This run uses the ASAP7 PDK with modified .lib files. The gates' delay, capacitance and power values were changed, so the results differ from those of the original ASAP7. The other PDK files (.lef, .gds, wire RC) are unchanged.

$ cat src/rtl/dds_ctrl_pkg.sv
// dds_ctrl_pkg: opcodes, control-word field positions and profile record for the DDS profile controller
package dds_ctrl_pkg;
    typedef enum logic [3:0] {
        OP_SET_FREQ        = 4'h0,
        OP_SET_AMP_PHASE   = 4'h1,
        OP_SET_AMP_OFFSET  = 4'h2,
        OP_SET_TIME_OFFSET = 4'h3,
        OP_COMMIT          = 4'h4,
        OP_SET_RAMP        = 4'h5,
        OP_RAMP_START      = 4'h6,
        OP_RAMP_STOP       = 4'h7
    } opcode_e;
    typedef enum logic {IDLE, RAMP} ramp_state_e;
    localparam int OPCODE_MSB      = 63;
    localparam int OPCODE_LSB      = 60;
    localparam int PROFILE_MSB     = 57;
    localparam int PROFILE_LSB     = 56;
    localparam int FREQ_MSB        = 47;
    localparam int AMP_MSB         = 13;
    localparam int PHASE_MSB       = 29;
    localparam int PHASE_LSB       = 16;
    localparam int TIME_OFFSET_MSB = 55;
    localparam int RAMP_STEP_MSB   = 31;
    localparam int RAMP_STEP_LSB   = 0;
    localparam int RAMP_COUNT_MSB  = 47;
    localparam int RAMP_COUNT_LSB  = 32;
    typedef struct packed {
        logic [47:0] freq;
        logic [13:0] amp;
        logic [13:0] phase;
        logic [13:0] amp_offset;
    } profile_t;
endpackage

$ cat src/rtl/dds_freq_ramp.sv
// dds_freq_ramp: frequency accumulator with IDLE/RAMP linear ramp engine
module dds_freq_ramp
    import dds_ctrl_pkg::*;
#(
    parameter int FREQ_WIDTH = 48,
    parameter int RAMP_DIV   = 1
) (
    input  logic                  CLK100MHZ,
    input  logic                  reset_n,
    input  logic                  load,
    input  logic [FREQ_WIDTH-1:0] load_freq,
    input  logic                  start,
    input  logic                  stop,
    input  logic [31:0]           step,
    input  logic [15:0]           count,
    output logic [FREQ_WIDTH-1:0] freq,
    output logic                  busy,
    output logic                  done,
    output logic                  stepped
);
    localparam int DIV_W = RAMP_DIV > 1 ? $clog2(RAMP_DIV) : 1;
    ramp_state_e           state;
    logic [FREQ_WIDTH-1:0] run_step;
    logic [FREQ_WIDTH-1:0] step_ext;
    logic [15:0]           remaining;
    logic [DIV_W-1:0]      div;
    logic                  wrap;
    assign step_ext = FREQ_WIDTH'({{16{step[31]}}, step});
    assign wrap     = div == DIV_W'(RAMP_DIV - 1);
    assign busy     = state == RAMP;
    // load/stop take priority over a coincident ramp tick
    always_ff @(posedge CLK100MHZ or negedge reset_n) begin
        if (!reset_n) begin
            state     <= IDLE;
            freq      <= '0;
            run_step  <= '0;
            remaining <= '0;
            div       <= '0;
            done      <= 1'b0;
            stepped   <= 1'b0;
        end else begin
            done    <= 1'b0;
            stepped <= 1'b0;
            if (load) begin
                freq  <= load_freq;
                state <= IDLE;
            end else if (stop) begin
                state <= IDLE;
            end else if (start) begin
                run_step  <= step_ext;
                remaining <= count;
                div       <= '0;
                state     <= count == '0 ? IDLE : RAMP;
                done      <= count == '0;
            end else if (state == RAMP) begin
                if (wrap) begin
                    div       <= '0;
                    freq      <= freq + run_step;
                    remaining <= remaining - 1'b1;
                    stepped   <= 1'b1;
                    if (remaining == 16'd1) begin
                        state <= IDLE;
                        done  <= 1'b1;
                    end
                end else begin
                    div <= div + 1'b1;
                end
            end
        end
    end
endmodule

$ cat src/rtl/dds_profile_controller.sv
// dds_profile_controller: decodes timed control words into shadow profiles and commits them atomically to the DDS
module dds_profile_controller
    import dds_ctrl_pkg::*;
#(
    parameter int NUM_PROFILES      = 4,
    parameter int FREQ_WIDTH        = 48,
    parameter int AMP_WIDTH         = 14,
    parameter int PHASE_WIDTH       = 14,
    parameter int TIME_OFFSET_WIDTH = 64,
    parameter int RAMP_DIV          = 1
) (
    input  logic                         CLK100MHZ,
    input  logic                         reset_n,
    input  logic                         word_valid,
    input  logic [63:0]                  word_data,
    output logic [FREQ_WIDTH-1:0]        freq,
    output logic [AMP_WIDTH-1:0]         amp,
    output logic [PHASE_WIDTH-1:0]       phase,
    output logic [AMP_WIDTH-1:0]         amp_offset,
    output logic [TIME_OFFSET_WIDTH-1:0] time_offset,
    output logic [1:0]                   active_profile,
    output logic                         ramp_busy,
    output logic                         ramp_done,
    output logic                         update_strobe,
    output logic                         op_error
);
    logic [3:0]  op;
    logic [1:0]  prof;
    profile_t    shadow [4];
    logic [31:0] ramp_step;
    logic [15:0] ramp_count;
    logic        uses_prof;
    logic        bad;
    logic        ok;
    logic        upd_r;
    logic        stepped;
    logic        unused_bits;
    assign op          = word_data[OPCODE_MSB:OPCODE_LSB];
    assign prof        = word_data[PROFILE_MSB:PROFILE_LSB];
    assign unused_bits = ^word_data[59:58];
    assign uses_prof   = op <= OP_COMMIT && op != OP_SET_TIME_OFFSET;
    assign bad         = word_valid && (op > OP_RAMP_STOP || (uses_prof && int'(prof) >= NUM_PROFILES));
    assign ok          = word_valid && !bad;
    assign update_strobe = upd_r | stepped;
    dds_freq_ramp #(
        .FREQ_WIDTH(FREQ_WIDTH),
        .RAMP_DIV  (RAMP_DIV)
    ) u_ramp (
        .CLK100MHZ(CLK100MHZ),
        .reset_n  (reset_n),
        .load     (ok && op == OP_COMMIT),
        .load_freq(shadow[prof].freq[FREQ_WIDTH-1:0]),
        .start    (ok && op == OP_RAMP_START),
        .stop     (ok && op == OP_RAMP_STOP),
        .step     (ramp_step),
        .count    (ramp_count),
        .freq     (freq),
        .busy     (ramp_busy),
        .done     (ramp_done),
        .stepped  (stepped)
    );
    always_ff @(posedge CLK100MHZ or negedge reset_n) begin
        if (!reset_n) begin
            for (int i = 0; i < 4; i++) shadow[i] <= '0;
            amp            <= '0;
            phase          <= '0;
            amp_offset     <= '0;
            time_offset    <= '0;
            active_profile <= '0;
            ramp_step      <= '0;
            ramp_count     <= '0;
            upd_r          <= 1'b0;
            op_error       <= 1'b0;
        end else begin
            upd_r    <= ok && (op == OP_SET_TIME_OFFSET || op == OP_COMMIT);
            op_error <= bad;
            if (ok && op == OP_SET_FREQ)
                shadow[prof].freq <= word_data[FREQ_MSB:0];
            if (ok && op == OP_SET_AMP_PHASE) begin
                shadow[prof].amp   <= word_data[AMP_MSB:0];
                shadow[prof].phase <= word_data[PHASE_MSB:PHASE_LSB];
            end
            if (ok && op == OP_SET_AMP_OFFSET)
                shadow[prof].amp_offset <= word_data[AMP_MSB:0];
            if (ok && op == OP_SET_TIME_OFFSET)
                time_offset <= TIME_OFFSET_WIDTH'(word_data[TIME_OFFSET_MSB:0]);
            if (ok && op == OP_COMMIT) begin
                amp            <= shadow[prof].amp[AMP_WIDTH-1:0];
                phase          <= shadow[prof].phase[PHASE_WIDTH-1:0];
                amp_offset     <= shadow[prof].amp_offset[AMP_WIDTH-1:0];
                active_profile <= prof;
            end
            if (ok && op == OP_SET_RAMP) begin
                ramp_step  <= word_data[RAMP_STEP_MSB:RAMP_STEP_LSB];
                ramp_count <= word_data[RAMP_COUNT_MSB:RAMP_COUNT_LSB];
            end
        end
    end
endmodule

$ cat config.mk
export PLATFORM = asap7
export DESIGN_NAME = dds_profile_controller
export DESIGN_NICKNAME = d
export VERILOG_FILES = /design/src/rtl/dds_ctrl_pkg.sv /design/src/rtl/dds_freq_ramp.sv /design/src/rtl/dds_profile_controller.sv
export SDC_FILE = /design/constraint.sdc
export NUM_CORES = 1
export LEC_CHECK = 0
export BC_NLDM_LIB_FILES = /design/modified/asap7sc7p5t_AO_RVT_FF_nldm_211120.lib /design/modified/asap7sc7p5t_INVBUF_RVT_FF_nldm_220122.lib /design/modified/asap7sc7p5t_OA_RVT_FF_nldm_211120.lib /design/modified/asap7sc7p5t_SIMPLE_RVT_FF_nldm_211120.lib /design/modified/asap7sc7p5t_SEQ_RVT_FF_nldm_220123.lib
export BUFFER_PORTS_ARGS = -buffer_cell BUFx2_ASAP7_75t_R
export CORE_ASPECT_RATIO = 0.75
export CORE_MARGIN = 1.2
export CORE_UTILIZATION = 40
export CORNER = BC
export CTS_CLUSTER_DIAMETER = 5
export CTS_CLUSTER_SIZE = 28
export DETAILED_ROUTE_END_ITERATION = 16
export SETUP_SLACK_MARGIN = 40.0
export SLEW_MARGIN = 20
export SYNTH_ARGS = -nofsm -noshare
export SYNTH_HDL_FRONTEND = slang
export SYNTH_SLANG_ARGS = --single-unit
$ cat constraint.sdc
# times in ps, capacitances in fF
create_clock -name CLK100MHZ -period 370 [get_ports CLK100MHZ]
set_clock_uncertainty 20 [all_clocks]
set_input_delay 74 -clock CLK100MHZ [delete_from_list [all_inputs] [get_ports CLK100MHZ]]
set_output_delay 74 -clock CLK100MHZ [all_outputs]
set_load 0.5 [all_outputs]
$ cat asap7_excerpts/config.mk
# Some lines of asap7/config.mk
# A value set with ?= is a default, which the design's own settings replace.
export DONT_USE_CELLS          = *x1p*_ASAP7* *xp*_ASAP7*
export DONT_USE_CELLS          += SDF* ICG*
export IO_PLACER_H             ?= M4
export IO_PLACER_V             ?= M5
export PLACE_DENSITY ?= 0.60
export MIN_ROUTING_LAYER       ?= M2
export MIN_CLK_ROUTING_LAYER   ?= M4
export MAX_ROUTING_LAYER       ?= M7
$ cat asap7_excerpts/tech.lef
# Some lines of asap7/lef/asap7_tech_1x_201209.lef
LAYER M2
  TYPE ROUTING ;
  DIRECTION HORIZONTAL ;
  WIDTH 0.018 ;
  PITCH 0.045 0.036 ;
END M2
LAYER M3
  TYPE ROUTING ;
  DIRECTION VERTICAL ;
  PITCH 0.036 ;
  WIDTH 0.018 ;
END M3
LAYER M4
  TYPE ROUTING ;
  DIRECTION HORIZONTAL ;
  PITCH 0.048 ;
  WIDTH 0.024 ;
END M4
LAYER M5
  TYPE ROUTING ;
  DIRECTION VERTICAL ;
  PITCH 0.048 ;
  WIDTH 0.024 ;
END M5
LAYER M6
  TYPE ROUTING ;
  DIRECTION HORIZONTAL ;
  PITCH 0.064 ;
  WIDTH 0.032 ;
END M6
LAYER M7
  TYPE ROUTING ;
  DIRECTION VERTICAL ;
  PITCH 0.064 ;
  WIDTH 0.032 ;
  TYPE ROUTING ;
  DIRECTION VERTICAL ;
END M7
# Some lines of asap7/lef/asap7sc7p5t_28_R_1x_220121a.lef
SITE asap7sc7p5t
  CLASS CORE ;
  SIZE 0.054 BY 0.270 ;
END asap7sc7p5t
$ cat asap7_excerpts/setRC.tcl
# Some lines of asap7/setRC.tcl
# Resistance in kohm and capacitance in fF, per um of wire. Final timing uses extracted values instead.
set_layer_rc -layer M2 -resistance 4.62311E-02 -capacitance 1.84542E-01
set_layer_rc -layer M3 -resistance 3.63251E-02 -capacitance 1.53955E-01
set_layer_rc -layer M4 -resistance 2.03083E-02 -capacitance 1.89434E-01
set_layer_rc -layer M5 -resistance 1.93005E-02 -capacitance 1.71593E-01
set_layer_rc -layer M6 -resistance 1.18619E-02 -capacitance 1.76146E-01
set_layer_rc -layer M7 -resistance 1.25311E-02 -capacitance 1.47030E-01
set_wire_rc -signal -resistance 3.23151E-02 -capacitance 1.73323E-01
set_wire_rc -clock -resistance 5.13971E-02 -capacitance 1.44549E-01
$ cat asap7_excerpts/modified/cells.lib
/* modified .lib (not the original values) */
/* An excerpt, not the whole library; the values are the modified ones that the flow read. Cells:
   for some kinds of gate, the type with the most total area after synthesis (run 1). Some cells of
   the worst setup path after layout (run 1) are included. Some of that path's arcs have their delay
   table, with only the index points near the path's slews and loads. Where several tables fit an
   arc's edges, the slowest sets its delay; tables that set no delay on this path are left out.
   Further tables are examples, with their first few index points only. Units and nominal
   conditions, the same in each file, are given once. Everything else is left out. */
/* /design/modified/asap7sc7p5t_AO_RVT_FF_nldm_211120.lib (modified) */
library (asap7sc7p5t_AO_RVT_FF_nldm_211120) {
  delay_model : table_lookup;
  capacitive_load_unit (1,ff);
  leakage_power_unit : "1pW";
  time_unit : "1ps";
  voltage_unit : "1V";
  input_threshold_pct_fall : 50;
  input_threshold_pct_rise : 50;
  nom_voltage : 0.77;
  output_threshold_pct_fall : 50;
  output_threshold_pct_rise : 50;
  slew_lower_threshold_pct_fall : 10;
  slew_lower_threshold_pct_rise : 10;
  slew_upper_threshold_pct_fall : 90;
  slew_upper_threshold_pct_rise : 90;
  lu_table_template (delay_template_7x7_x1) {
    variable_1 : input_net_transition;
    variable_2 : total_output_net_capacitance;
  }
  power_lut_template (power_template_7x7_x1) {
    variable_1 : input_transition_time;
    variable_2 : total_output_net_capacitance;
  }
  cell (AO21x1_ASAP7_75t_R) {
    area : 0.08748;
    leakage_power () {
      value : 85.2957;
    }
    pin (Y) {
      direction : output;
      function : "(A1 * A2) + (B)";
      max_capacitance : 46.08;
      timing () {
        related_pin : "A1";
        timing_sense : positive_unate;
        timing_type : combinational;
        cell_rise (delay_template_7x7_x1) {
          index_1 ("5, 10, 20");
          index_2 ("0.72, 1.44");
          values ( \
            "15.1358, 17.928", \
            "16.2135, 19.0103", \
            "17.9979, 20.8458" \
          );
        }
      }
      internal_power () {
        related_pin : "B";
        when : "(!A1 * !A2)";
        rise_power (power_template_7x7_x1) {
          index_1 ("5, 10, 20");
          index_2 ("0.72, 1.44, 2.88");
          values ( \
            "0.0697553, 0.0730369, 0.0758828", \
            "0.0664059, 0.0691062, 0.0720518", \
            "0.0644448, 0.0668926, 0.0700034" \
          );
        }
      }
    }
    pin (A1) {
      direction : input;
      capacitance : 0.558007;
      rise_capacitance : 0.558007;
      fall_capacitance : 0.550437;
    }
    pin (A2) {
      direction : input;
      capacitance : 0.570756;
      rise_capacitance : 0.570756;
      fall_capacitance : 0.570601;
    }
    pin (B) {
      direction : input;
      capacitance : 0.571017;
      rise_capacitance : 0.564136;
      fall_capacitance : 0.571017;
    }
  }
}
/* /design/modified/asap7sc7p5t_INVBUF_RVT_FF_nldm_220122.lib (modified) */
library (asap7sc7p5t_INVBUF_RVT_FF_nldm_211120) {
  lu_table_template (delay_template_7x7_x1) {
    variable_1 : input_net_transition;
    variable_2 : total_output_net_capacitance;
  }
  cell (BUFx2_ASAP7_75t_R) {
    area : 0.0729;
    leakage_power () {
      value : 50.4476;
    }
    pin (Y) {
      direction : output;
      function : "A";
      max_capacitance : 92.16;
      timing () {
        related_pin : "A";
        timing_sense : positive_unate;
        timing_type : combinational;
        cell_rise (delay_template_7x7_x1) {
          index_1 ("5, 10, 20");
          index_2 ("1.44, 2.88, 5.76");
          values ( \
            "13.7313, 16.206, 20.5942", \
            "15.3813, 17.8496, 22.2405", \
            "18.3052, 20.7582, 25.1379" \
          );
        }
      }
    }
    pin (A) {
      direction : input;
      capacitance : 0.530879;
      rise_capacitance : 0.530879;
      fall_capacitance : 0.53057;
    }
  }
  cell (INVx1_ASAP7_75t_R) {
    area : 0.04374;
    leakage_power () {
      value : 19.2436;
    }
    pin (Y) {
      direction : output;
      function : "!A";
      max_capacitance : 46.08;
      timing () {
        related_pin : "A";
        timing_sense : negative_unate;
        timing_type : combinational;
        cell_rise (delay_template_7x7_x1) {
          index_1 ("5, 10, 20");
          index_2 ("0.72, 1.44");
          values ( \
            "5.66287, 7.81609", \
            "7.27438, 9.64965", \
            "9.55497, 12.7101" \
          );
        }
      }
    }
    pin (A) {
      direction : input;
      capacitance : 0.765762;
      rise_capacitance : 0.765719;
      fall_capacitance : 0.765762;
    }
  }
}
/* /design/modified/asap7sc7p5t_OA_RVT_FF_nldm_211120.lib (modified) */
library (asap7sc7p5t_OA_RVT_FF_nldm_211120) {
  lu_table_template (delay_template_7x7_x1) {
    variable_1 : input_net_transition;
    variable_2 : total_output_net_capacitance;
  }
  cell (OA211x2_ASAP7_75t_R) {
    area : 0.11664;
    leakage_power () {
      value : 118.66;
    }
    pin (Y) {
      direction : output;
      function : "(A1 * B * C) + (A2 * B * C)";
      max_capacitance : 92.16;
      timing () {
        related_pin : "A1";
        timing_sense : positive_unate;
        timing_type : combinational;
        cell_fall (delay_template_7x7_x1) {
          index_1 ("10, 20, 40");
          index_2 ("1.44, 2.88, 5.76");
          values ( \
            "26.8893, 30.1067, 35.3297", \
            "29.3679, 32.5658, 37.7747", \
            "34.0752, 37.335, 42.587" \
          );
        }
      }
      timing () {
        related_pin : "B";
        timing_sense : positive_unate;
        timing_type : combinational;
        when : "(A1 * A2 * C)";
        cell_fall (delay_template_7x7_x1) {
          index_1 ("10, 20, 40");
          index_2 ("1.44, 2.88");
          values ( \
            "31.2277, 34.5346", \
            "34.8245, 38.1362", \
            "42.8286, 46.1032" \
          );
        }
      }
    }
    pin (A1) {
      direction : input;
      capacitance : 0.492461;
      rise_capacitance : 0.488341;
      fall_capacitance : 0.492461;
    }
    pin (A2) {
      direction : input;
      capacitance : 0.519081;
      rise_capacitance : 0.518761;
      fall_capacitance : 0.519081;
    }
    pin (B) {
      direction : input;
      capacitance : 0.397685;
      rise_capacitance : 0.397685;
      fall_capacitance : 0.391565;
    }
    pin (C) {
      direction : input;
      capacitance : 0.407008;
      rise_capacitance : 0.407008;
      fall_capacitance : 0.399619;
    }
  }
  cell (OA21x2_ASAP7_75t_R) {
    area : 0.10206;
    pin (Y) {
      direction : output;
      function : "(A1 * B) + (A2 * B)";
      max_capacitance : 92.16;
      timing () {
        related_pin : "A2";
        timing_sense : positive_unate;
        timing_type : combinational;
        cell_fall (delay_template_7x7_x1) {
          index_1 ("10, 20");
          index_2 ("1.44, 2.88, 5.76");
          values ( \
            "21.0311, 23.8302, 28.5681", \
            "24.481, 27.2936, 32.0207" \
          );
        }
      }
    }
    pin (A1) {
      direction : input;
      capacitance : 0.562705;
      rise_capacitance : 0.555209;
      fall_capacitance : 0.562705;
    }
    pin (A2) {
      direction : input;
      capacitance : 0.590126;
      rise_capacitance : 0.590126;
      fall_capacitance : 0.590063;
    }
    pin (B) {
      direction : input;
      capacitance : 0.579052;
      rise_capacitance : 0.579052;
      fall_capacitance : 0.572619;
    }
  }
  cell (OA22x2_ASAP7_75t_R) {
    area : 0.1458;
    pin (Y) {
      direction : output;
      function : "(A1 * B1) + (A1 * B2) + (A2 * B1) + (A2 * B2)";
      max_capacitance : 92.16;
      timing () {
        related_pin : "B1";
        timing_sense : positive_unate;
        timing_type : combinational;
        when : "(A1 * A2 * !B2)";
        cell_fall (delay_template_7x7_x1) {
          index_1 ("10, 20");
          index_2 ("1.44, 2.88");
          values ( \
            "23.0256, 25.9194", \
            "25.7334, 28.6026" \
          );
        }
      }
    }
    pin (A1) {
      direction : input;
      capacitance : 0.555841;
      rise_capacitance : 0.548884;
      fall_capacitance : 0.555841;
    }
    pin (A2) {
      direction : input;
      capacitance : 0.591128;
      rise_capacitance : 0.590852;
      fall_capacitance : 0.591128;
    }
    pin (B1) {
      direction : input;
      capacitance : 0.512515;
      rise_capacitance : 0.512515;
      fall_capacitance : 0.512201;
    }
    pin (B2) {
      direction : input;
      capacitance : 0.562567;
      rise_capacitance : 0.562567;
      fall_capacitance : 0.556575;
    }
  }
}
/* /design/modified/asap7sc7p5t_SIMPLE_RVT_FF_nldm_211120.lib (modified) */
library (asap7sc7p5t_SIMPLE_RVT_FF_nldm_250407) {
  lu_table_template (delay_template_7x7) {
    variable_1 : input_net_transition;
    variable_2 : total_output_net_capacitance;
  }
  power_lut_template (power_template_7x7) {
    variable_1 : input_transition_time;
    variable_2 : total_output_net_capacitance;
  }
  cell (AND2x2_ASAP7_75t_R) {
    area : 0.08748;
    cell_leakage_power : 95.959;
    leakage_power () {
      value : 95.959;
    }
    pin (Y) {
      direction : output;
      function : "(A * B)";
      max_capacitance : 92.16;
      timing () {
        related_pin : "A";
        timing_sense : positive_unate;
        timing_type : combinational;
        cell_rise (delay_template_7x7) {
          index_1 ("5, 10, 20");
          index_2 ("1.44, 2.88, 5.76");
          values ( \
            "11.288, 13.2209, 16.5551", \
            "12.0415, 13.9725, 17.3023", \
            "13.3861, 15.3274, 18.667" \
          );
        }
      }
    }
    pin (A) {
      direction : input;
      capacitance : 0.412835;
      rise_capacitance : 0.412835;
      fall_capacitance : 0.404592;
    }
    pin (B) {
      direction : input;
      capacitance : 0.421218;
      rise_capacitance : 0.420581;
      fall_capacitance : 0.421218;
    }
  }
  cell (MAJx2_ASAP7_75t_R) {
    area : 0.13122;
    cell_leakage_power : 83.4013;
    leakage_power () {
      value : 83.4013;
    }
    pin (Y) {
      direction : output;
      function : "(A * B) + (A * C) + (B * C)";
      max_capacitance : 92.16;
      timing () {
        related_pin : "A";
        timing_sense : positive_unate;
        timing_type : combinational;
        cell_rise (delay_template_7x7) {
          index_1 ("5, 10, 20");
          index_2 ("1.44, 2.88, 5.76");
          values ( \
            "17.2482, 19.9167, 24.4818", \
            "18.7472, 21.4116, 25.9656", \
            "21.7126, 24.3691, 28.9124" \
          );
        }
      }
    }
    pin (A) {
      direction : input;
      capacitance : 0.580878;
      rise_capacitance : 0.580878;
      fall_capacitance : 0.580609;
    }
    pin (B) {
      direction : input;
      capacitance : 1.10062;
      rise_capacitance : 1.09089;
      fall_capacitance : 1.10062;
    }
    pin (C) {
      direction : input;
      capacitance : 0.947813;
      rise_capacitance : 0.945569;
      fall_capacitance : 0.947813;
    }
  }
  cell (NAND2x1_ASAP7_75t_R) {
    area : 0.08748;
    cell_leakage_power : 70.1019;
    leakage_power () {
      value : 70.1019;
    }
    pin (Y) {
      direction : output;
      function : "(!A) + (!B)";
      max_capacitance : 46.08;
      timing () {
        related_pin : "A";
        timing_sense : negative_unate;
        timing_type : combinational;
        cell_rise (delay_template_7x7) {
          index_1 ("5, 10");
          index_2 ("0.72, 1.44");
          values ( \
            "8.06514, 10.1475", \
            "9.76974, 11.8645" \
          );
        }
      }
    }
    pin (A) {
      direction : input;
      capacitance : 1.08977;
      rise_capacitance : 1.08977;
      fall_capacitance : 1.05576;
    }
    pin (B) {
      direction : input;
      capacitance : 1.09136;
      rise_capacitance : 1.08973;
      fall_capacitance : 1.09136;
    }
  }
  cell (NOR2x1_ASAP7_75t_R) {
    area : 0.08748;
    cell_leakage_power : 38.5332;
    leakage_power () {
      value : 38.5332;
    }
    pin (Y) {
      direction : output;
      function : "(!A * !B)";
      max_capacitance : 46.08;
      timing () {
        related_pin : "A";
        timing_sense : negative_unate;
        timing_type : combinational;
        cell_rise (delay_template_7x7) {
          index_1 ("5, 10, 20");
          index_2 ("0.72, 1.44");
          values ( \
            "8.30596, 10.6185", \
            "9.79789, 12.1842", \
            "11.72, 14.5651" \
          );
        }
      }
      internal_power () {
        related_pin : "B";
        rise_power (power_template_7x7) {
          index_1 ("5, 10");
          index_2 ("0.72, 1.44");
          values ( \
            "0.3147, 0.321972", \
            "0.306614, 0.312645" \
          );
        }
      }
    }
    pin (A) {
      direction : input;
      capacitance : 1.12212;
      rise_capacitance : 1.08433;
      fall_capacitance : 1.12212;
    }
    pin (B) {
      direction : input;
      capacitance : 1.13732;
      rise_capacitance : 1.13732;
      fall_capacitance : 1.1353;
    }
  }
  cell (OR3x1_ASAP7_75t_R) {
    area : 0.08748;
    cell_leakage_power : 48.0524;
    leakage_power () {
      value : 48.0524;
    }
    pin (Y) {
      direction : output;
      function : "(A) + (B) + (C)";
      max_capacitance : 46.08;
      timing () {
        related_pin : "B";
        timing_sense : positive_unate;
        timing_type : combinational;
        cell_fall (delay_template_7x7) {
          index_1 ("10, 20, 40");
          index_2 ("2.88, 5.76");
          values ( \
            "24.648, 31.3787", \
            "26.6564, 33.3872", \
            "30.0565, 36.9091" \
          );
        }
      }
    }
    pin (A) {
      direction : input;
      capacitance : 0.529493;
      rise_capacitance : 0.529493;
      fall_capacitance : 0.528498;
    }
    pin (B) {
      direction : input;
      capacitance : 0.496681;
      rise_capacitance : 0.487183;
      fall_capacitance : 0.496681;
    }
    pin (C) {
      direction : input;
      capacitance : 0.523477;
      rise_capacitance : 0.512862;
      fall_capacitance : 0.523477;
    }
  }
  cell (TIEHIx1_ASAP7_75t_R) {
    area : 0.04374;
    cell_leakage_power : 0.709174;
    leakage_power () {
      value : 0.709174;
    }
    pin (H) {
      direction : output;
      function : "1";
    }
  }
  cell (XNOR2x1_ASAP7_75t_R) {
    area : 0.17496;
    pin (Y) {
      direction : output;
      function : "(A * B) + (!A * !B)";
      max_capacitance : 46.08;
      timing () {
        related_pin : "B";
        timing_sense : positive_unate;
        timing_type : combinational;
        when : "A";
        cell_fall (delay_template_7x7) {
          index_1 ("5, 10, 20");
          index_2 ("0.72, 1.44, 2.88, 5.76");
          values ( \
            "9.47082, 10.7603, 13.1045, 17.4983", \
            "10.7129, 11.9958, 14.3368, 18.7395", \
            "12.9085, 14.1911, 16.5332, 20.9512" \
          );
        }
      }
    }
    pin (A) {
      direction : input;
      capacitance : 1.27773;
      rise_capacitance : 1.2438;
      fall_capacitance : 1.27773;
    }
    pin (B) {
      direction : input;
      capacitance : 1.29142;
      rise_capacitance : 1.28056;
      fall_capacitance : 1.29142;
    }
  }
  cell (XNOR2x2_ASAP7_75t_R) {
    area : 0.16038;
    cell_leakage_power : 125.036;
    leakage_power () {
      value : 125.036;
    }
    pin (Y) {
      direction : output;
      function : "(A * B) + (!A * !B)";
      max_capacitance : 92.16;
    }
    pin (A) {
      direction : input;
      capacitance : 0.822502;
      rise_capacitance : 0.817631;
      fall_capacitance : 0.822502;
    }
    pin (B) {
      direction : input;
      capacitance : 0.770898;
      rise_capacitance : 0.770898;
      fall_capacitance : 0.697845;
    }
  }
}
/* /design/modified/asap7sc7p5t_SEQ_RVT_FF_nldm_220123.lib (modified) */
library (asap7sc7p5t_SEQ_RVT_FF_nldm_220123) {
  lu_table_template (delay_template_7x7) {
    variable_1 : input_net_transition;
    variable_2 : total_output_net_capacitance;
  }
  power_lut_template (passive_power_template_7x1) {
    variable_1 : input_transition_time;
  }
  cell (DFFASRHQNx1_ASAP7_75t_R) {
    area : 0.37908;
    leakage_power () {
      value : 190.671;
    }
    pin (QN) {
      direction : output;
      function : "IQN";
      max_capacitance : 46.08;
      timing () {
        related_pin : "CLK";
        timing_sense : non_unate;
        timing_type : rising_edge;
        cell_fall (delay_template_7x7) {
          index_1 ("5, 10");
          index_2 ("1.44, 2.88, 5.76");
          values ( \
            "44.4848, 51.4323, 62.0289", \
            "46.1757, 53.124, 63.7174" \
          );
        }
      }
    }
    pin (CLK) {
      direction : input;
      capacitance : 0.518247;
      rise_capacitance : 0.518247;
      fall_capacitance : 0.518047;
      internal_power () {
        when : "(!D * !RESETN * !SETN * !QN)";
        rise_power (passive_power_template_7x1) {
          index_1 ("5, 10");
          values ( \
            "0.32781, 0.323067" \
          );
        }
      }
    }
    pin (D) {
      direction : input;
      capacitance : 0.642132;
      rise_capacitance : 0.642132;
      fall_capacitance : 0.639126;
    }
    pin (RESETN) {
      direction : input;
      capacitance : 0.826996;
      rise_capacitance : 0.826996;
      fall_capacitance : 0.824312;
    }
    pin (SETN) {
      direction : input;
      capacitance : 1.19939;
      rise_capacitance : 1.19697;
      fall_capacitance : 1.19939;
    }
    ff (IQN,IQNN) {
      clear : "!SETN";
      clocked_on : "CLK";
      next_state : "!D";
      preset : "!RESETN";
    }
  }
}
Results with the modified .lib:
The excerpt's cells in the synthesized netlist (run 1)
{ "synth_cell_usage": {"columns": ["lib_cell", "n", "total_area_um2"], "rows": [
  ["DFFASRHQNx1", 609, 230.860],
  ["AO21x1", 556, 48.639],
  ["NOR2x1", 481, 42.078],
  ["OA211x2", 202, 23.561],
  ["BUFx2", 291, 21.214],
  ["NAND2x1", 234, 20.470],
  ["INVx1", 354, 15.484],
  ["OA21x2", 122, 12.451],
  ["XNOR2x2", 73, 11.708],
  ["AND2x2", 112, 9.798],
  ["OR3x1", 101, 8.835],
  ["OA22x2", 12, 1.750],
  ["MAJx2", 12, 1.575],
  ["XNOR2x1", 1, 0.175],
  ["TIEHIx1", 1, 0.044],
  ["other types (29)", 390, 48.566],
  ["all cells", 3551, 497.207]
]} }

Worst setup path after layout (run 1), arc by arc
With extracted wires. A load is pins plus wire; the timer also models wire resistance, so a delay can differ from the table's value at that load.
{ "layout_path_start": {"kind": "reg2reg", "launch_clock_arrival_ps": 87.9} }
{ "layout_arcs": {"columns": ["lib_cell", "pins", "edges", "input_wire_delay_ps", "input_slew_ps", "output_load_fF", "cell_delay_ps", "t_out_ps"], "rows": [
  ["DFFASRHQNx1", "CLK -> QN", "rise -> fall", 0.0, 9.8, 2.72, 52.2, 140.0],
  ["OA211x2", "C -> Y", "fall -> fall", 0.1, 28.9, 0.58, 38.4, 178.5],
  ["OR3x1", "B -> Y", "fall -> fall", 0.0, 10.5, 3.18, 25.2, 203.8],
  ["OA22x2", "B1 -> Y", "fall -> fall", 0.5, 19.4, 1.68, 26.0, 230.3],
  ["OA211x2", "A1 -> Y", "fall -> fall", 0.2, 10.8, 4.87, 33.0, 263.6],
  ["OA211x2", "A1 -> Y", "fall -> fall", 1.8, 25.2, 1.85, 31.4, 296.8],
  ["OA21x2", "A2 -> Y", "fall -> fall", 0.3, 14.2, 2.27, 23.9, 320.9],
  ["XNOR2x1", "B -> Y", "fall -> fall", 0.6, 12.3, 2.12, 13.5, 335.0],
  ["OA33x2", "B1 -> Y", "fall -> fall", 0.2, 11.2, 0.68, 29.1, 364.3],
  ["OA211x2", "B -> Y", "fall -> fall", 0.1, 11.4, 0.81, 30.3, 394.7]
]} }
{ "layout_capture": {"arrival_time_ps": 394.8, "required_ps": 423.7, "path_slack_ps": 29.0} }

Results with the modified .lib:
==> reports/qor.csv, run 1 <==
stage,metric,value,unit
status,status,finished clean,
final_layout,final net count,4502,
timing,unrepaired setup endpoints after global routing,yes,
final_layout,Fillers,6245,
cts,Clock Path Buffers,3,
die,num ports,227,
logic_synthesis,fraction of registers with async set/reset,100.0,%
timing,fin crit share,92.17,%
die,Starting Density,40.44,%
cts,clock sinks,609,
flow_run,max_cap viols,0,
worst_setup_path,Critical Path AT,395,ps
worst_setup_path,CP peak stage delay,52,ps
logic_synthesis,post-synthesis cell count,3551,
power_and_ir_drop,Cell Pwr Density,17220,nW/um^2
route,WL M4,1.542,mm
cts,Root Buffer,BUFx8,
route,M3 WL,5.241,mm
power_and_ir_drop,leakage power,268.8,nW
logic_synthesis,post-synth cell types,44,
global_routing,largest net degree at the start of global routing,85,
die,area of the core,1230,um^2
timing,Slew @ Worst Pin,246.0,ps
worst_setup_path,WP buf/inv,0,
global_routing,vias in the first global route,30740,
power_and_ir_drop,Max IR drop VDD,5162,uV
route,final WL,12.41,mm
worst_setup_path,critical path's top delay family,compound AO/OA/AOI/OAI gates,
cts,Worst-Skew Late Latency,90,ps
power_and_ir_drop,total power,10.17,mW
final_layout,fraction of layout cells with a size suffix above 1,28.95,%
timing,Tmin final,341.0,ps
worst_setup_path,slowest CP cell,DFFASRHQNx1,
placement,Final Wtd Congestion,0.5823,
worst_setup_path,worst r2r src,u_ramp.run_step[1]$_DFFE_PN0P_,
logic_synthesis,post-synthesis cell area,497.2,um^2
route,via count,36080,
timing,final setup TNS,0,ps
worst_setup_path,crit path capture type,register,
cts,H-tree Lvls,3,
logic_synthesis,Synth Flop Type,DFFASRHQNx1,
cts,"CTS clk-pin slew, worst paths",10,ps
worst_setup_path,Reg2Reg Depth,9,
die,cell row count,112,
logic_synthesis,"top cells by area, synth","DFFASRHQNx1, AO21x1, NOR2x1",
logic_synthesis,Yosys top cell by area,DFFASRHQNx1,
final_layout,"commonest non-fill, non-tap cells in the layout","DFFASRHQNx1, TIEHIx1, AO21x1, NOR2x1, INVx1",
min_path,Worst Hold Launch,word_data[44],
worst_setup_path,FF-to-FF setup slack,29,ps
min_path,WHS Path Cells,3,
timing,Final Max Slew Viols,0,
min_path,Hold EP,shadow[356]$_DFFE_PN0P_,
die,Die X,43.11,um
timing,Rel. slew slack,23.13,%
min_path,Hold/Removal Path Class,input port to register,
logic_synthesis,"flops & latches, synth",609,
final_layout,Syn-to-layout area delta,18.76,%
logic_synthesis,Synth top area share,46.43,%
die,die height,32.93,um
route,drt pass-1 iters,4,
worst_setup_path,"most used cell, CP",OA211x2,
route,DRT antenna net count,0,
worst_setup_path,CP Cell Sequence,OA211x2 > OR3x1 > OA22x2 > OA211x2 > OA211x2 > OA21x2 > XNOR2x1 > OA33x2 > OA211x2,
worst_setup_path,FF-to-FF End,u_ramp.freq[25]$_DFFE_PN0P_,
worst_setup_path,startpoint types,register,
timing,f_max,2932,MHz
placement,Post-DP HPWL,8.553,mm
logic_synthesis,Avg Inst Size Synth,0.1400,um^2
worst_setup_path,critical-path maximum fanout,5,
logic_synthesis,post-synthesis sequential area ratio,46.43,%
route,WL M2,5.333,mm
placement,number of I/O port buffers,216,
route,residual DRC count,0,
timing,"Hold Vio Cnt, Final",0,
worst_setup_path,Worst Setup Path Type,register to register,
worst_setup_path,"Req. time, crit path",424,ps
die,die area,1420,um^2
timing,Final setup violation count,0,
global_routing,GR Overflow Total,0,
route,Via density,7.538,
final_layout,ant diodes,0,
route,Wirelength per Cell,2.594,um
global_routing,gr usage total,10.33,%
global_routing,global-route wire length before repair,18.41,mm
cts,total CTS buffers,87,
route,initial drt markers,932,
cts,CTS tree,built,
logic_synthesis,synth warn,1,
power breakdown:
part           leakage, nW  internal, mW  switching (mW)
Sequential            74.3          3.09           0.616
Combinational          173          1.69            1.74
Clock                 21.3          1.58            1.45
worst reg2reg max path, stage delays in order (launching register included):
cell and delay [ps]:
DFFASRHQNx1 52, OA211x2 39, OR3x1 25, OA22x2 26, OA211x2 33, OA211x2 33
OA21x2 24, XNOR2x1 14, OA33x2 29, OA211x2 30
routing by layer:
metal	part of all wire, %	up-vias	global-route usage, %
M2	43	20540	28.49
M7	0	-	0
M1	-	12950	-
M5	2.4	0	1.666
M6	0	0	0
M3	42	2312	17.91
M4	12	281	3.208
worst max path at each step:
| stage | cells after the start | slack, ps | from | endpoint |
|---|---|---|---|---|
| 3_3_place_gp | 9 | 30 | u_ramp.run_step[7]$_DFFE_PN0P_ | u_ramp.freq[25]$_DFFE_PN0P_ |
| 2_1_floorplan | 11 | 45 | u_ramp.run_step[0]$_DFFE_PN0P_ | u_ramp.freq[40]$_DFFE_PN0P_ |
| 3_5_place_dp | 9 | 29 | u_ramp.run_step[7]$_DFFE_PN0P_ | u_ramp.freq[25]$_DFFE_PN0P_ |
| 4_1_cts | 11 | 24 | u_ramp.freq[1]$_DFFE_PN0P_ | u_ramp.freq[40]$_DFFE_PN0P_ |
| 6_report | 9 | 29 | u_ramp.run_step[1]$_DFFE_PN0P_ | u_ramp.freq[25]$_DFFE_PN0P_ |
| 5_1_grt | 11 | 23 | u_ramp.run_step[1]$_DFFE_PN0P_ | u_ramp.freq[40]$_DFFE_PN0P_ |
cell usage after synthesis (all sizes together), types with 2 or more instances:
master     instances
AND5              14
AND3              35
OA31               4
NOR3               3
AND2             112
NAND2            234
OA22              12
OAI22             20
AOI22              4
BUF              304
OA211            202
OA222              2
XNOR2             74
AOI21             47
OA21             122
NAND3              5
OA33               2
AO211              8
INV              354
DFFASRHQN        609
NOR2             481
AND4              45
OR2               41
MAJ               12
AO31               7
OR4               27
AO22               7
OR5               11
OAI21             24
OR3              101
AO32               5
AOI211             9
XOR2              43
AO21             556
AO221              9
per-stage QoR:
stage / utilization [%] / instances / instance area (um^2) / hold slack [ps] / setup slack (ps)
3_3_place_gp: 43.82 / 4478 / 538.9 / 23.21 / 29.99
2_1_floorplan: - / 4166 / 524.1 / 20.37 / 44.82
4_1_cts: 47.81 / 4759 / 587.9 / 0.05666 / 24.16
5_1_grt: 48.02 / 4786 / 590.5 / 0.09673 / 23.04
6_report: 48.02 / 4786 / 590.5 / 4.697 / 28.96
3_5_place_dp: 43.82 / 4478 / 538.9 / 22.30 / 28.62
registers in the layout (all words and copies together) (netlist names):
register,flops
amp_offset,14
shadow,360
upd_r,1
ramp_count,16
u_ramp.run_step,32
u_ramp.done,1
phase,14
u_ramp.remaining,16
u_ramp.busy,1
active_profile,2
u_ramp.stepped,1
op_error,1
ramp_step,32
u_ramp.freq,48
time_offset,56
amp,14
cells by family (layout without fill, tap and decap cells):
group                    after synthesis  in the layout  synth area share (%)
AO/OA/AOI/OAI                       1043           1043                 21.76
XOR/XNOR                             117            117                 3.777
adder cells (fa/ha/maj)               13             13                0.3578
buffers and inverters                658            997                 7.668
flip-flops                           609            609                 46.43
other                                  2            617               0.01759
AND/OR/NAND/NOR                     1109           1109                 19.99
cell type report:
class	count	area, um^2	share of cell area (%)
Inverter	354	15.53	2.630
Tie cell	617	26.99	4.570
Sequential cell	609	230.9	39.10
Clock inverter	56	8.179	1.385
Tap cell	281	8.194	1.388
Multi-Input combinational cell	2282	228.8	38.74
Timing Repair Buffer	483	40.40	6.842
Clock buffer	104	31.58	5.348
repair_timing:
item,in CTS,in global routing
setup endpoints to repair,13,18
gates resized for setup,5,3
setup buffers,20,27
hold buffers,101,0
pin swaps,23,10
endpoints found under the hold margin,339,0
No activity file was read; power rests on OpenSTA's default activity.
==> run 2: changes to the inputs <==
--- a/config.mk
+++ b/config.mk
@@ -8,12 +8,13 @@
 export BC_NLDM_LIB_FILES = /design/modified/asap7sc7p5t_AO_RVT_FF_nldm_211120.lib /design/modified/asap7sc7p5t_INVBUF_RVT_FF_nldm_220122.lib /design/modified/asap7sc7p5t_OA_RVT_FF_nldm_211120.lib /design/modified/asap7sc7p5t_SIMPLE_RVT_FF_nldm_211120.lib /design/modified/asap7sc7p5t_SEQ_RVT_FF_nldm_220123.lib
 export BUFFER_PORTS_ARGS = -buffer_cell BUFx2_ASAP7_75t_R
 export CORE_ASPECT_RATIO = 0.75
-export CORE_MARGIN = 1.2
+export CORE_MARGIN = 2
 export CORE_UTILIZATION = 40
 export CORNER = BC
 export CTS_CLUSTER_DIAMETER = 5
 export CTS_CLUSTER_SIZE = 28
 export DETAILED_ROUTE_END_ITERATION = 16
+export PLACE_DENSITY = 0.65
 export SETUP_SLACK_MARGIN = 40.0
 export SLEW_MARGIN = 20
 export SYNTH_ARGS = -nofsm -noshare
Results with the modified .lib:
==> run 2 against run 1 <==
  * Worst hold slack got worse by 0.12 ps
  * Utilization decreased by 0.36 points
  * Final area decreased by 0.89%
  * Highest routed layer is now M6
==> reports/qor.csv, run 2 (same netlist as run 1, synthesis figures left out) <==
stage,metric,value,unit,change
final_layout,final net count,4471,,-0.69%
worst_setup_path,CP startpoint,u_ramp.run_step[10]$_DFFE_PN0P_,,
timing,final setup TNS,0,ps,unchanged
die,die area,1544,um^2,+8.8%
die,cell row count,112,,unchanged
timing,Tmin final,342.9,ps,+1.810 ps
final_layout,Biggest register,shadow,,
route,Via density,7.569,,+0.40%
worst_setup_path,WP buf/inv,0,,unchanged
final_layout,Largest register FFs,360,,unchanged
route,M3 WL,5.413,mm,+3.3%
worst_setup_path,slowest CP cell,DFFASRHQNx1,,
power_and_ir_drop,Max IR drop VDD,5419,uV,+5.0%
final_layout,largest registers,"shadow (360), time_offset (56), u_ramp.freq (48)",,
worst_setup_path,critical path's top delay family,compound AO/OA/AOI/OAI gates,,
die,Die X,44.71,um,+3.7%
global_routing,global-route wire length before repair,18.45,mm,+0.21%
timing,"Hold Vio Cnt, Final",0,,unchanged
route,WL M4,1.734,mm,+12%
worst_setup_path,CP Cell Sequence,XNOR2x2 > OR4x1 > AO221x1 > OA211x2 > OA211x2 > OA21x2 > XNOR2x1 > OA33x2 > OA211x2,,
final_layout,"commonest non-fill, non-tap cells in the layout","DFFASRHQNx1, TIEHIx1, AO21x1, NOR2x1, INVx1",,
global_routing,vias in the first global route,30370,,-1.2%
cts,H-tree Lvls,3,,unchanged
route,residual DRC count,0,,unchanged
worst_setup_path,Critical Path AT,395,ps,about the same
timing,Slew @ Worst Pin,237.4,ps,-8.575 ps
placement,placed cell count,4476,,-0.045%
min_path,Hold/Removal Path Class,input port to register,,
worst_setup_path,WP depth,9,,unchanged
status,status,finished clean,,
worst_setup_path,"most used cell, CP",OA211x2,,
timing,Final setup violation count,0,,unchanged
cts,Clock Path Buffers,3,,unchanged
worst_setup_path,Worst Setup Path Type,register to register,,
final_layout,fraction of layout cells with a size suffix above 1,28.42,%,-0.52 points
die,die height,34.53,um,+4.9%
power_and_ir_drop,leakage power,267.2,nW,-0.62%
worst_setup_path,crit path capture type,register,,
cts,clock sinks,609,,unchanged
cts,CTS tree,built,,
global_routing,GR Overflow Total,0,,unchanged
placement,Final Wtd Congestion,0.5810,,-0.22%
cts,Worst-Skew Late Latency,87,ps,-3 ps
placement,number of I/O port buffers,216,,unchanged
worst_setup_path,startpoint types,register,,
die,Starting Density,40.49,%,+0.054 points
global_routing,gr usage total,9.435,%,-0.90 points
worst_setup_path,FF-to-FF setup slack,27,ps,-2 ps
route,final WL,12.49,mm,+0.64%
flow_run,max_cap viols,0,,unchanged
route,Wirelength per Cell,2.629,um,+1.3%
route,via count,35970,,-0.29%
route,DRT antenna net count,0,,unchanged
route,drt pass-1 iters,5,,+1
timing,unrepaired setup endpoints after global routing,yes,,
worst_setup_path,FF-to-FF End,u_ramp.freq[25]$_DFFE_PN0P_,,
timing,fin crit share,92.66,%,+0.49 points
placement,Post-DP HPWL,8.705,mm,+1.8%
timing,f_max,2917,MHz,-0.53%
cts,"CTS clk-pin slew, worst paths",10,ps,about the same
die,num ports,227,,unchanged
global_routing,largest net degree at the start of global routing,82,,-3.5%
route,WL M2,5.060,mm,-5.1%
final_layout,post-route non-filler standard cell count,4753,,-0.69%
power_and_ir_drop,Cell Pwr Density,16980,nW/um^2,-1.3%
route,initial drt markers,1037,,+11%
timing,Final Max Slew Viols,0,,unchanged
final_layout,Syn-to-layout area delta,17.71,%,
cts,total CTS buffers,83,,-4.6%
worst_setup_path,worst r2r src,u_ramp.run_step[10]$_DFFE_PN0P_,,
die,area of the core,1228,um^2,-0.13%
worst_setup_path,critical-path maximum fanout,5,,unchanged
cts,Root Buffer,BUFx8,,
worst_setup_path,Reg2Reg Depth,9,,unchanged
worst_setup_path,"Req. time, crit path",422,ps,about the same
final_layout,ant diodes,0,,unchanged
worst_setup_path,Critical Path End,u_ramp.freq[25]$_DFFE_PN0P_,,
timing,Rel. slew slack,25.81,%,+2.7 points
worst_setup_path,CP peak stage delay,60,ps,+8 ps
## run 2: cell types whose count changed in the layout (fill, tap and decap cells not counted), moves of 4 or more
| cell | change |
|---|---|
| INVx5 | +4 |
| BUFx2 | -26 |
| INVx4 | -6 |
| BUFx4f | +6 |
## run 2: worst register-to-register path: stages (launching register included)
cell and delay [ps]:
DFFASRHQNx1 60, XNOR2x2 23, OR4x1 27, AO221x1 30
OA211x2 39, OA211x2 33, OA21x2 24, XNOR2x1 14
OA33x2 30, OA211x2 31
## run 2: timing repair
| action | in CTS | in global routing |
|---|---|---|
| setup buffers | 25 | 27 |
| hold buffers | 71 | 0 |
| endpoints found under the setup margin | 13 | 20 |
| resized for setup | 3 | 8 |
| hold endpoints to repair | 261 | 0 |
| pin swaps | 20 | 25 |
## run 2: power by group
| group | internal [mW] | switching, mW |
|---|---|---|
| Combinational | 1.69 | 1.72 |
| Clock | 1.49 | 1.31 |
| Sequential | 3.09 | 0.640 |
## run 2: layer usage
metal / track usage (%) / share of wire [%]
M4: 3.258 / 14
M6: 0 / 0.072
M2: 25.14 / 40
M5: 1.421 / 2.2
M7: 0 / 0
M3: 16.75 / 43
## run 2: worst min-delay path by stage
stage	end	slack, ps	cells past startpoint	start
CTS	time_offset[46]$_DFFE_PN0P_	0.05	3	word_data[46]
global route	time_offset[46]$_DFFE_PN0P_	0.9	3	word_data[46]
finish	time_offset[29]$_DFFE_PN0P_	5	2	word_data[29]
floorplan	u_ramp.remaining[8]$_DFFE_PN0P_	20	1	u_ramp.remaining[8]$_DFFE_PN0P_
detailed placement	u_ramp.remaining[15]$_DFFE_PN0P_	23	1	u_ramp.remaining[15]$_DFFE_PN0P_
global placement	u_ramp.remaining[8]$_DFFE_PN0P_	22	1	u_ramp.remaining[8]$_DFFE_PN0P_
## run 2: final cells by class
| type | instances | area, um^2 |
|---|---|---|
| Tap cell | 281 | 8.194 |
| Fill cell | 6109 | 642.7 |
| Multi-Input combinational cell | 2282 | 229.1 |
| Timing Repair Buffer | 456 | 38.77 |
| Inverter | 354 | 15.51 |
| Tie cell | 617 | 26.99 |
| Clock buffer | 110 | 31.06 |
| Clock inverter | 44 | 4.811 |
| Sequential cell | 609 | 230.9 |
## run 2: through the flow
step                util (%)  hold WS (ps)  setup slack, ps  area [um^2]  total power, mW
finish                 47.66         4.573            27.15        585.3            9.940
global route           47.66        0.8863            19.91        585.3            10.29
CTS                    47.43       0.04552            25.31        582.5            9.894
detailed placement     43.90         23.26            20.42        539.0            7.015
global placement       43.90         22.35            21.96        539.0            6.992
floorplan                  -         20.37            44.82        524.1            6.370
